===== src/rtl/fetch_stage_pkg.sv =====
// Shared definitions for the instruction-fetch front end.
//   RESET_PC_DEFAULT : first fetch address after reset
//   NOP_WORD         : instruction word held in IF/ID while it is empty
//   PC_INCREMENT     : sequential fetch stride in bytes
//   fetch_state_e    : BOOT / RUN fetch sequencer state
package fetch_stage_pkg;

  localparam logic [31:0] RESET_PC_DEFAULT = 32'h0040_0000;
  localparam logic [31:0] NOP_WORD         = 32'h0000_0000;
  localparam logic [31:0] PC_INCREMENT     = 32'd4;

  typedef enum logic {
    BOOT = 1'b0,
    RUN  = 1'b1
  } fetch_state_e;

endpackage


===== src/rtl/fetch_stage.sv =====
// Instruction-fetch front end: owns the PC, drives the synchronous
// instruction ROM address, pairs the ROM's one-cycle-late data with its PC
// and holds the IF/ID pipeline register. Single delay slot: a redirect
// never squashes the word already in flight.
//
// Ports:
//   clock, reset                 rising-edge clock, async active-high reset
//   stall_in                     freezes PC and IF/ID
//   redirect_in, redirect_pc_in  taken branch/jump and its target
//   rom_addr_out                 combinational ROM address
//   rom_data_in                  ROM word for the address of the previous edge
//   ifid_valid/instr/pc/pc4_out  IF/ID register contents
//   misaligned_out               sticky: a taken target had nonzero bits [1:0]
//   fetch_count_out              instructions captured into IF/ID
//
// state | meaning
// ------+-------------------------------------------------------------
// BOOT  | first cycle after reset; ROM is being primed with RESET_PC
// RUN   | normal fetch; left only by reset
module fetch_stage
  import fetch_stage_pkg::*;
#(
  parameter logic [31:0] RESET_PC = RESET_PC_DEFAULT,
  parameter int          CNT_W    = 32
) (
  input  logic             clock,
  input  logic             reset,
  input  logic             stall_in,
  input  logic             redirect_in,
  input  logic [31:0]      redirect_pc_in,
  output logic [31:0]      rom_addr_out,
  input  logic [31:0]      rom_data_in,
  output logic             ifid_valid_out,
  output logic [31:0]      ifid_instr_out,
  output logic [31:0]      ifid_pc_out,
  output logic [31:0]      ifid_pc4_out,
  output logic             misaligned_out,
  output logic [CNT_W-1:0] fetch_count_out
);

  fetch_state_e     state_q, state_d;
  logic             fetch_vld_q, fetch_vld_d;
  logic [31:0]      fetch_pc_q, fetch_pc_d;
  logic             ifid_valid_q, ifid_valid_d;
  logic [31:0]      ifid_instr_q, ifid_instr_d;
  logic [31:0]      ifid_pc_q, ifid_pc_d;
  logic [31:0]      ifid_pc4_q, ifid_pc4_d;
  logic             misaligned_q, misaligned_d;
  logic [CNT_W-1:0] fetch_count_q, fetch_count_d;
  logic [31:0]      rom_addr_c;

  always_comb begin
    state_d       = state_q;
    fetch_vld_d   = fetch_vld_q;
    fetch_pc_d    = fetch_pc_q;
    ifid_valid_d  = ifid_valid_q;
    ifid_instr_d  = ifid_instr_q;
    ifid_pc_d     = ifid_pc_q;
    ifid_pc4_d    = ifid_pc4_q;
    misaligned_d  = misaligned_q;
    fetch_count_d = fetch_count_q;
    rom_addr_c    = RESET_PC;

    if (state_q == BOOT) begin
      // Nothing real is on rom_data_in yet, so IF/ID stays empty here.
      rom_addr_c  = RESET_PC;
      fetch_pc_d  = RESET_PC;
      fetch_vld_d = 1'b1;
      state_d     = RUN;
    end else begin
      // Stall wins over redirect: the branch is held in decode and the
      // redirect is re-presented once the stall drops.
      if (stall_in) begin
        rom_addr_c = fetch_pc_q;
      end else if (redirect_in) begin
        rom_addr_c = {redirect_pc_in[31:2], 2'b00};
        if (redirect_pc_in[1:0] != 2'b00) begin
          misaligned_d = 1'b1;
        end
      end else begin
        rom_addr_c = fetch_pc_q + PC_INCREMENT;
      end
      fetch_pc_d = rom_addr_c;

      if (!stall_in) begin
        ifid_valid_d = fetch_vld_q;
        ifid_instr_d = rom_data_in;
        ifid_pc_d    = fetch_pc_q;
        ifid_pc4_d   = fetch_pc_q + PC_INCREMENT;
        if (fetch_vld_q) begin
          fetch_count_d = fetch_count_q + CNT_W'(1);
        end
      end
    end
  end

  always_ff @(posedge clock or posedge reset) begin
    if (reset) begin
      state_q       <= BOOT;
      fetch_vld_q   <= 1'b0;
      fetch_pc_q    <= RESET_PC;
      ifid_valid_q  <= 1'b0;
      ifid_instr_q  <= NOP_WORD;
      ifid_pc_q     <= 32'h0;
      ifid_pc4_q    <= 32'h0;
      misaligned_q  <= 1'b0;
      fetch_count_q <= '0;
    end else begin
      state_q       <= state_d;
      fetch_vld_q   <= fetch_vld_d;
      fetch_pc_q    <= fetch_pc_d;
      ifid_valid_q  <= ifid_valid_d;
      ifid_instr_q  <= ifid_instr_d;
      ifid_pc_q     <= ifid_pc_d;
      ifid_pc4_q    <= ifid_pc4_d;
      misaligned_q  <= misaligned_d;
      fetch_count_q <= fetch_count_d;
    end
  end

  assign rom_addr_out    = rom_addr_c;
  assign ifid_valid_out  = ifid_valid_q;
  assign ifid_instr_out  = ifid_instr_q;
  assign ifid_pc_out     = ifid_pc_q;
  assign ifid_pc4_out    = ifid_pc4_q;
  assign misaligned_out  = misaligned_q;
  assign fetch_count_out = fetch_count_q;

endmodule

===== config.mk =====
export PLATFORM = ihp-sg13g2
export DESIGN_NAME = fetch_stage
export DESIGN_NICKNAME = d
export VERILOG_FILES = /design/src/rtl/fetch_stage_pkg.sv /design/src/rtl/fetch_stage.sv
export SDC_FILE = /design/constraint.sdc
export NUM_CORES = 1
export LEC_CHECK = 0
export BUFFER_PORTS_ARGS = -buffer_cell sg13g2_buf_4
export CAP_MARGIN = 20
export CORE_UTILIZATION = 50
export CTS_CLUSTER_DIAMETER = 120
export CTS_CLUSTER_SIZE = 6
export DETAILED_ROUTE_END_ITERATION = 6
export PLACE_DENSITY = 0.78
export SLEW_MARGIN = 20
export SYNTH_ARGS = -nofsm -noshare
export SYNTH_HDL_FRONTEND = slang
export SYNTH_SLANG_ARGS = --single-unit

===== constraint.sdc =====
create_clock -name clock -period 8.4 [get_ports clock]
set_clock_uncertainty 0.2 [all_clocks]
set_input_delay 1.68 -clock clock [delete_from_list [all_inputs] [get_ports clock]]
set_output_delay 1.68 -clock clock [all_outputs]
set_load 0.05 [all_outputs]

Word-level counts from Yosys, hierarchy flattened

Index checks and enable logic that the tools add are counted.

Bits in registers: 164
Input bits: 68
Output and inout bits: 162

Add/sub/neg operators: 2
Multiplexer cells: 3
Bitwise logic cells: 1
Reduce and logical (&&, ||, !) cells: 4

Operators with widths:

| operator                                                         | count |
|---|---|
| 32-bit two-way mux                                               | 3 |
| 32-bit by 1-bit adder with 32-bit output (second input constant) | 1 |
| 32-bit by 3-bit adder with 32-bit output (second input constant) | 1 |
| 4-bit AND reduction                                              | 1 |
| 3-bit AND reduction                                              | 1 |
| 2-bit AND reduction                                              | 1 |
| 2-bit nonzero test                                               | 1 |
| 1-bit inverter                                                   | 1 |

Depth between registers and ports, before layout

Gate-level depths: netlist of the first run.

Depth after elaboration: 4
Gate-level depth with buffers: 8

Worst setup path before layout of the first run

Ideal clock, no wire load.

Path kind: input to output
From: input port redirect_in
To: output port rom_addr_out[13]
Data arrival time: 2.740 ns
Required time: 6.520 ns
Setup slack: 3.780 ns
Cell stages on the path: 5
Path buffers: 3
Cells stage by stage: buf_1 -> buf_1 -> buf_1 -> o21ai_1 -> a221oi_1

Longest elaborated chain between the ends: 3

RTL lines:

| element            | line              | RTL |
|---|---|---|
| from (decl)        | fetch_stage.sv:29 | `input logic redirect_in,` |
| 32-bit two-way mux | fetch_stage.sv:75 | `end else if (redirect_in) begin` |
| 32-bit two-way mux | fetch_stage.sv:73 | `if (stall_in) begin` |
| 32-bit two-way mux | fetch_stage.sv:64 | `if (state_q == BOOT) begin` |
| to (decl)          | fetch_stage.sv:31 | `output logic [31:0] rom_addr_out,` |

Every way passes these cells.

Final worst setup path of the first run

From: input port stall_in
To: output port rom_addr_out[11]

Longest elaborated chain between the ends: 2

RTL lines:

| element            | line              | RTL |
|---|---|---|
| from (decl)        | fetch_stage.sv:28 | `input logic stall_in,` |
| 32-bit two-way mux | fetch_stage.sv:73 |  |
| 32-bit two-way mux | fetch_stage.sv:64 |  |

Every way passes these cells.

==> results of run 1 <==
==> report_power, final <==
group          total [uW]  internal [uW]  switching [uW]
Combinational         308            121             186
Clock                 819            565             254
Sequential           1160           1120            35.8
Total                2290           1810             476
==> flip-flops by register name, summed over array words and instances, names as in the netlist <==
register         count
fetch_count_out     32
fetch_pc_q          32
fetch_vld_q          1
ifid_instr_out      32
ifid_pc4_out        30
ifid_pc_out         32
ifid_valid_out       1
misaligned_out       1
state_q              1
==> routing by layer <==
layer | vias up | share of wire | global-route usage
Metal1 | 3189 | - | -
Metal2 | 2930 | 0.50 | 0.251
Metal3 | 130 | 0.48 | 0.173
Metal4 | 4 | 0.023 | 0.00141
Metal5 | - | 0.00028 | 0
==> layout make-up <==
| type | count | area share |
|---|---|---|
| multi-input cells | 472 | 0.285 |
| repair buffers | 305 | 0.207 |
| tie cells | 1 | 0.000387 |
| clock buffers | 49 | 0.0802 |
| inverters | 15 | 0.00435 |
| flip-flops and latches | 162 | 0.423 |
| clock inverters | 2 | 0.000581 |
==> worst max-delay path by stage <==
| stage | startpoint | to | slack, ps | depth (start not counted) |
|---|---|---|---|---|
| 2_1_floorplan | reset | fetch_count_out[0]$_DFFE_PP0P_ | 3560 | 1 |
| 3_3_place_gp | stall_in | rom_addr_out[11] | 3650 | 7 |
| 3_5_place_dp | stall_in | rom_addr_out[29] | 3610 | 7 |
| 4_1_cts | stall_in | rom_addr_out[11] | 3610 | 7 |
| 5_1_grt | redirect_in | rom_addr_out[11] | 3480 | 7 |
| 6_report | stall_in | rom_addr_out[11] | 3580 | 7 |
==> cell usage after synthesis (2+ instances only) <==
cell type / count
a21o_1: 7
a21oi_1: 39
a221oi_1: 3
a22oi_1: 15
and2_1: 14
and3_1: 10
and4_1: 8
buf_1: 47
buf_2: 11
buf_4: 6
buf_8: 8
dfrbpq_1: 162
inv_1: 15
mux2_1: 67
nand2_1: 70
nand2b_1: 11
nand3_1: 24
nand3b_1: 2
nand4_1: 19
nor2_1: 28
nor2b_1: 3
nor3_1: 7
nor3_2: 4
nor4_1: 8
nor4_2: 3
o21ai_1: 61
or2_1: 3
xnor2_1: 40
xor2_1: 21
==> metrics by stage <==
| step | cell area (um^2) | hold WS, ps |
|---|---|---|
| floorplan | 14100 | 93.2 |
| global placement | 17200 | 71.9 |
| detailed placement | 17200 | 76.6 |
| CTS | 18800 | 85.3 |
| global route | 18800 | 98.6 |
| finish | 18800 | 80.4 |
==> worst max-delay path: stages <==
cell      delay, ps
buf_4            60
buf_1           150
nor2_1          490
nand2b_1        140
mux2_1          140
a21oi_1         110
buf_4           170
==> cells by family after synthesis <==
group / after synthesis
buf+inv: 87
mux: 67
simple gates: 218
xor+xnor: 61
flops: 162
other cells: 1
compound gates: 126
==> impl_metrics.py, run 1 <==
metrics = {
    "die": {
        "die_area_um2": 41100,
        "fp.dieH_um": 203,
        "rows": 44,
        "start_util": 0.505,
        "n_tap_cell": 0,
        "die_w_um": 203,
        "coreArea_um2": 27900,
        "io_pins": 230,
    },
    "routing": {
        "vias_per_cell": 6.22,
        "metal3_length_um": 15400,
        "metal2_length_um": 16000,
        "wl_per_cell_um": 32.0,
        "drc": 0,
        "drt-initial-drc-count": 293,
        "postRouteAntennaNets": 0,
        "dr_wl_metal4_um": 751,
        "drt-pass1-iter-count": 4,
        "num_vias": 6253,
        "routed_wl_um": 32100,
    },
    "min_path": {
        "whs_endpoint": "fetch_count_out[31]$_DFFE_PP0P_",
        "holdPathStages": 1,
        "hold_class": "flop to flop",
        "hp-start": "fetch_count_out[31]$_DFFE_PP0P_",
    },
    "synth": {
        "postSynthCellCount": 722,
        "synthMuxAreaShare": 0.0864,
        "avgSynthCellArea_um2": 19.5,
        "ys_seq_elements": 162,
        "seq_area_frac_synth": 0.564,
        "synth-simple-area-share": 0.143,
        "syn-num-nets": 790,
        "yosys.area.top_type": "dfrbpq_1",
        "synthXorXnorAreaFrac": 0.0629,
        "synth_top_flop_cell": "dfrbpq_1",
        "synth_area_leaders": "dfrbpq_1, mux2_1, xnor2_1, o21ai_1, nand2_1",
        "synth_compound_area_frac": 0.0864,
        "syn_area_um2": 14100,
        "synth_comb_area_leader": "simple AND/OR/NAND/NOR gates",
        "synth_cell_types": 35,
        "synth_top_area_share": 0.564,
        "yosys_warnings": 1,
    },
    "critical_path": {
        "regToRegStartpoint": "fetch_pc_q[2]$_DFF_PP0_",
        "end_kind": "output port",
        "r2r-end": "fetch_pc_q[21]$_DFF_PP0_",
        "cp.arrival_ps": 2940,
        "worstPathMaxFanout": 8,
        "r2r_cells": 7,
        "crit_type": "input pin to output port",
        "startpoint_type": "input pin",
        "reg2reg_slack_ps": 6270,
        "required_ps": 6520,
    },
    "pwr": {
        "p_leak_uw": 0.731,
        "p_per_area_nw_per_um2": 122,
        "total_power_uw": 2290,
        "ir_worst_vdd_mv": 1.59,
    },
    "final_layout": {
        "diodes": 0,
        "fillers": 1292,
        "layout_common_cells": "buf_4, dfrbpq_1, buf_1",
        "drive_gt1_frac": 0.286,
        "layout_commonest_cell": "buf_4",
        "finalNonFillerCells": 1006,
        "fin_nets": 1074,
        "fin_util": 0.673,
        "regArea_um2": 7940,
        "multi_input_area_um2": 5340,
        "syn_to_final_growth_pct": 33.2,
    },
    "clocking": {
        "cts.sinks": 162,
        "cts_setup_buffers": 0,
        "cts_buffer_depth": 3,
        "htreeDepth": 5,
        "cts_tree": "built",
        "cts_hold_buf": 0,
        "cts-root-buf": "buf_8",
        "clk_latency_ps": 380,
        "cts_made_buffers": 49,
        "post_cts_resized": 0,
        "clkSlewWorstSetupHoldPaths_ps": 20,
    },
    "grt": {
        "antenna_found_initial": 0,
        "first_global_vias": 6459,
        "grt_pass1_wl_um": 48400,
        "grtUsageTotal": 0.104,
        "gr-total-overflow": 0,
        "grt_start_max_net_pins": 17,
    },
    "timing": {
        "drv_slew": 0,
        "fmax_ghz": 0.208,
        "relSlewSlack": 0.766,
        "fin_crit_sh": 0.574,
        "rsz0062_at_grt": "false",
        "finalHoldViolCount": 0,
        "drv_fanout": 1,
        "finalSetupViolations": 0,
        "fin_crit_ps": 4820,
        "tns_ps": 0,
        "setup_slack_ps": 3580,
        "worstMarginPinSlew_ps": 585,
    },
    "outcome": {
        "violations": "max-fanout violations",
        "status": "complete, but fails checks",
    },
    "flow_run": {
        "maxCapViolCount": 0,
    },
    "placement": {
        "dp_cells": 955,
        "portBuffers": 229,
        "gp_congestion": 0.594,
        "hpwl_um": 25200,
        "pre_cts_ws_ps": 3610,
    },
}
(Power assumes the default switching activity.)
==> run 2, diff against run 1 <==
--- a/config.mk
+++ b/config.mk
@@ -5,9 +5,10 @@
 export SDC_FILE = /design/constraint.sdc
 export NUM_CORES = 1
 export LEC_CHECK = 0
+export ABC_AREA = 1
 export BUFFER_PORTS_ARGS = -buffer_cell sg13g2_buf_4
 export CAP_MARGIN = 20
-export CORE_UTILIZATION = 50
+export CORE_UTILIZATION = 47
 export CTS_CLUSTER_DIAMETER = 120
 export CTS_CLUSTER_SIZE = 6
 export DETAILED_ROUTE_END_ITERATION = 6
==> constraint.sdc (replaced) <==
create_clock -name clock -period 3.9 [get_ports clock]
set_clock_uncertainty 0.2 [all_clocks]
set_input_delay 0.78 -clock clock [delete_from_list [all_inputs] [get_ports clock]]
set_output_delay 0.78 -clock clock [all_outputs]
set_load 0.05 [all_outputs]
==> run 2 against run 1 <==
  * The flow still finishes with violations (max-fanout violations)
  * Critical path depth grew 12
  * Synthesized cell count shrank 12%
  * Routed wire length shrank 12%
  * Largest power group unchanged
==> impl_metrics.py, run 2 <==
metrics = {
    "outcome": {
        "status": "complete, but fails checks",
        "violations": "max-fanout violations",
    },
    "routing": {
        "num_vias": 5651,
        "drc": 0,
        "wl_per_cell_um": 29.4,
        "vias_per_cell": 5.84,
        "postRouteAntennaNets": 0,
        "drt-pass1-iter-count": 4,
        "drt-initial-drc-count": 276,
        "routed_wl_um": 28400,
    },
    "synth": {
        "seq_area_frac_synth": 0.622,
        "postSynthCellCount": 635,
        "synth_common_cells": "dfrbpq_1, inv_1, mux2_1",
        "syn-num-nets": 703,
        "synth_most_common_cell": "dfrbpq_1",
        "synth_top_area_share": 0.622,
        "synth_top_flop_cell": "dfrbpq_1",
        "ys_seq_elements": 162,
        "yosys.area.top_type": "dfrbpq_1",
        "syn_area_um2": 12800,
        "yosys_warnings": 1,
        "synth_area_leaders": "dfrbpq_1, mux2_1, xnor2_1, a21oi_1, inv_1",
        "synth_cell_types": 29,
        "avgSynthCellArea_um2": 20.1,
    },
    "grt": {
        "first_global_vias": 6039,
        "grt_start_max_net_pins": 17,
        "gr-total-overflow": 0,
        "antenna_found_initial": 0,
        "grt_pass1_wl_um": 43100,
        "grtUsageTotal": 0.0944,
    },
    "critical_path": {
        "worstPathMaxFanout": 4,
        "worstPathCellList": "nand2_2, nor3_2, nand4_1, buf_4, nor3_2, nand4_1, buf_2, nor3_2, nand4_1, buf_2, nor3_2, nand3_1, nor3_2, buf_2, nand2_2, buf_1, nand3_1, a21oi_1, buf_4",
        "cp.arrival_ps": 2770,
        "crit_top_cell": "nor3_2",
        "max_stage_delay_ps": 200,
        "cpLargestDelayFamily": "simple AND/OR/NAND/NOR gates",
        "crit_type": "flop to output port",
        "crit_path_top_delay_cell": "dfrbpq_2",
        "cp.buffers_inverters": 6,
        "reg2reg_slack_ps": 1140,
        "end_kind": "output port",
        "startpoint_type": "flop",
        "required_ps": 2920,
    },
    "timing": {
        "fmax_ghz": 0.267,
        "relSlewSlack": 0.856,
        "rsz0062_at_grt": "true",
        "finalSetupViolations": 0,
        "fin_crit_sh": 0.961,
        "drv_slew": 0,
        "holdWs_ps": 80.9,
        "finalHoldViolCount": 0,
        "fin_crit_ps": 3750,
        "worstMarginPinSlew_ps": 360,
        "drv_fanout": 1,
    },
    "pwr": {
        "p_per_area_nw_per_um2": 278,
        "p_leak_uw": 0.707,
        "ir_worst_vdd_mv": 3.73,
    },
    "min_path": {
        "hold_class": "flop to flop",
    },
    "die": {
        "rows": 43,
        "start_util": 0.479,
        "io_pins": 230,
        "die_area_um2": 39900,
        "fp.dieH_um": 200,
        "die_w_um": 200,
        "n_tap_cell": 0,
        "coreArea_um2": 26700,
    },
    "clocking": {
        "cts_buffer_depth": 3,
        "clk_latency_ps": 370,
        "cts-root-buf": "buf_8",
        "cts_made_buffers": 49,
        "cts.sinks": 162,
        "cts_tree": "built",
        "clkSlewWorstSetupHoldPaths_ps": 30,
        "htreeDepth": 5,
    },
    "final_layout": {
        "multi_input_area_um2": 4230,
        "syn_to_final_growth_pct": 41.1,
        "diodes": 0,
        "regArea_um2": 7940,
        "drive_gt1_frac": 0.315,
        "fin_util": 0.675,
        "layout_commonest_cell": "buf_4",
        "fin_nets": 1036,
        "layout_common_cells": "buf_4, dfrbpq_1, buf_1",
        "fillers": 1208,
    },
    "placement": {
        "gp_congestion": 0.546,
        "portBuffers": 229,
        "hpwl_um": 22600,
    },
    "flow_run": {
        "maxCapViolCount": 0,
    },
}
run 2: cell count changes after synthesis, sizes merged, moves of 10 or more:
cell   before  now
o21ai      61   22
buf        72   30
a21oi      40   57
and3       10    0
nand2      70   48
xor2       21    6
nor2       29   47
nand4      19    8
inv        15   64
run 2: repair_timing:
action,CTS,global route
gates resized for setup,0,9
pin swaps,4,11
cloned,0,0
endpoints found under the setup margin,6,8
hold buffers,0,0
setup buffers,4,15
run 2: area by class of cell:
class	count	area share
inverter	64	0.0196
clock inverter	2	0.000604
clock buffer	49	0.0835
timing repair buffer	312	0.220
tie	1	0.000403
multi-input combinational	378	0.235
sequential	162	0.441
run 2: worst paths after layout:
check / startpoint / endpoint / cells after the start
worst max-delay path: fetch_pc_q[2]$_DFF_PP0_ / rom_addr_out[30] / 19
worst min-delay path: fetch_vld_q$_DFFE_PP0N_ / fetch_vld_q$_DFFE_PP0N_ / 1
worst max register to register: state_q$_DFF_PP0_ / fetch_count_out[25]$_DFFE_PP0P_ / 19
worst min register to register: fetch_vld_q$_DFFE_PP0N_ / fetch_vld_q$_DFFE_PP0N_ / 1
max in group asynchronous: reset / fetch_count_out[13]$_DFFE_PP0P_ / 6
min in group asynchronous: reset / ifid_instr_out[29]$_DFFE_PP0P_ / 2
run 2: logic make-up after synthesis:
kind of cell | count (synthesis) | share of synthesized area
other cells | 1 | 0.000568
mux | 59 | 0.0838
simple gates | 164 | 0.111
flops | 162 | 0.622
compound gates | 111 | 0.0860
buf+inv | 94 | 0.0472
xor+xnor | 44 | 0.0500
run 2: power by group:
group	total, uW	internal [uW]	switching [uW]
registers	2510	2430	76.0
logic	732	284	448
clock network	1760	1220	543
run 2: metrics by stage:
stage	TNS (ps)	setup WS, ps	power, uW	cell area, um^2	std cells
floorplan	0	590	2940	12800	635
global placement	0	338	3250	16300	898
detailed placement	0	238	3260	16300	898
CTS	0	21.1	5020	17900	953
global route	-443	-124	5140	18000	968
finish	0	153	5000	18000	968
run 2: layer usage:
metal / vias to the layer above / wire length (um) / global-route usage
Metal1: 2941 / - / -
Metal2: 2635 / 14600 / 0.227
Metal3: 75 / 13400 / 0.157
Metal4: 0 / 444 / 0
Metal5: - / 0 / 0
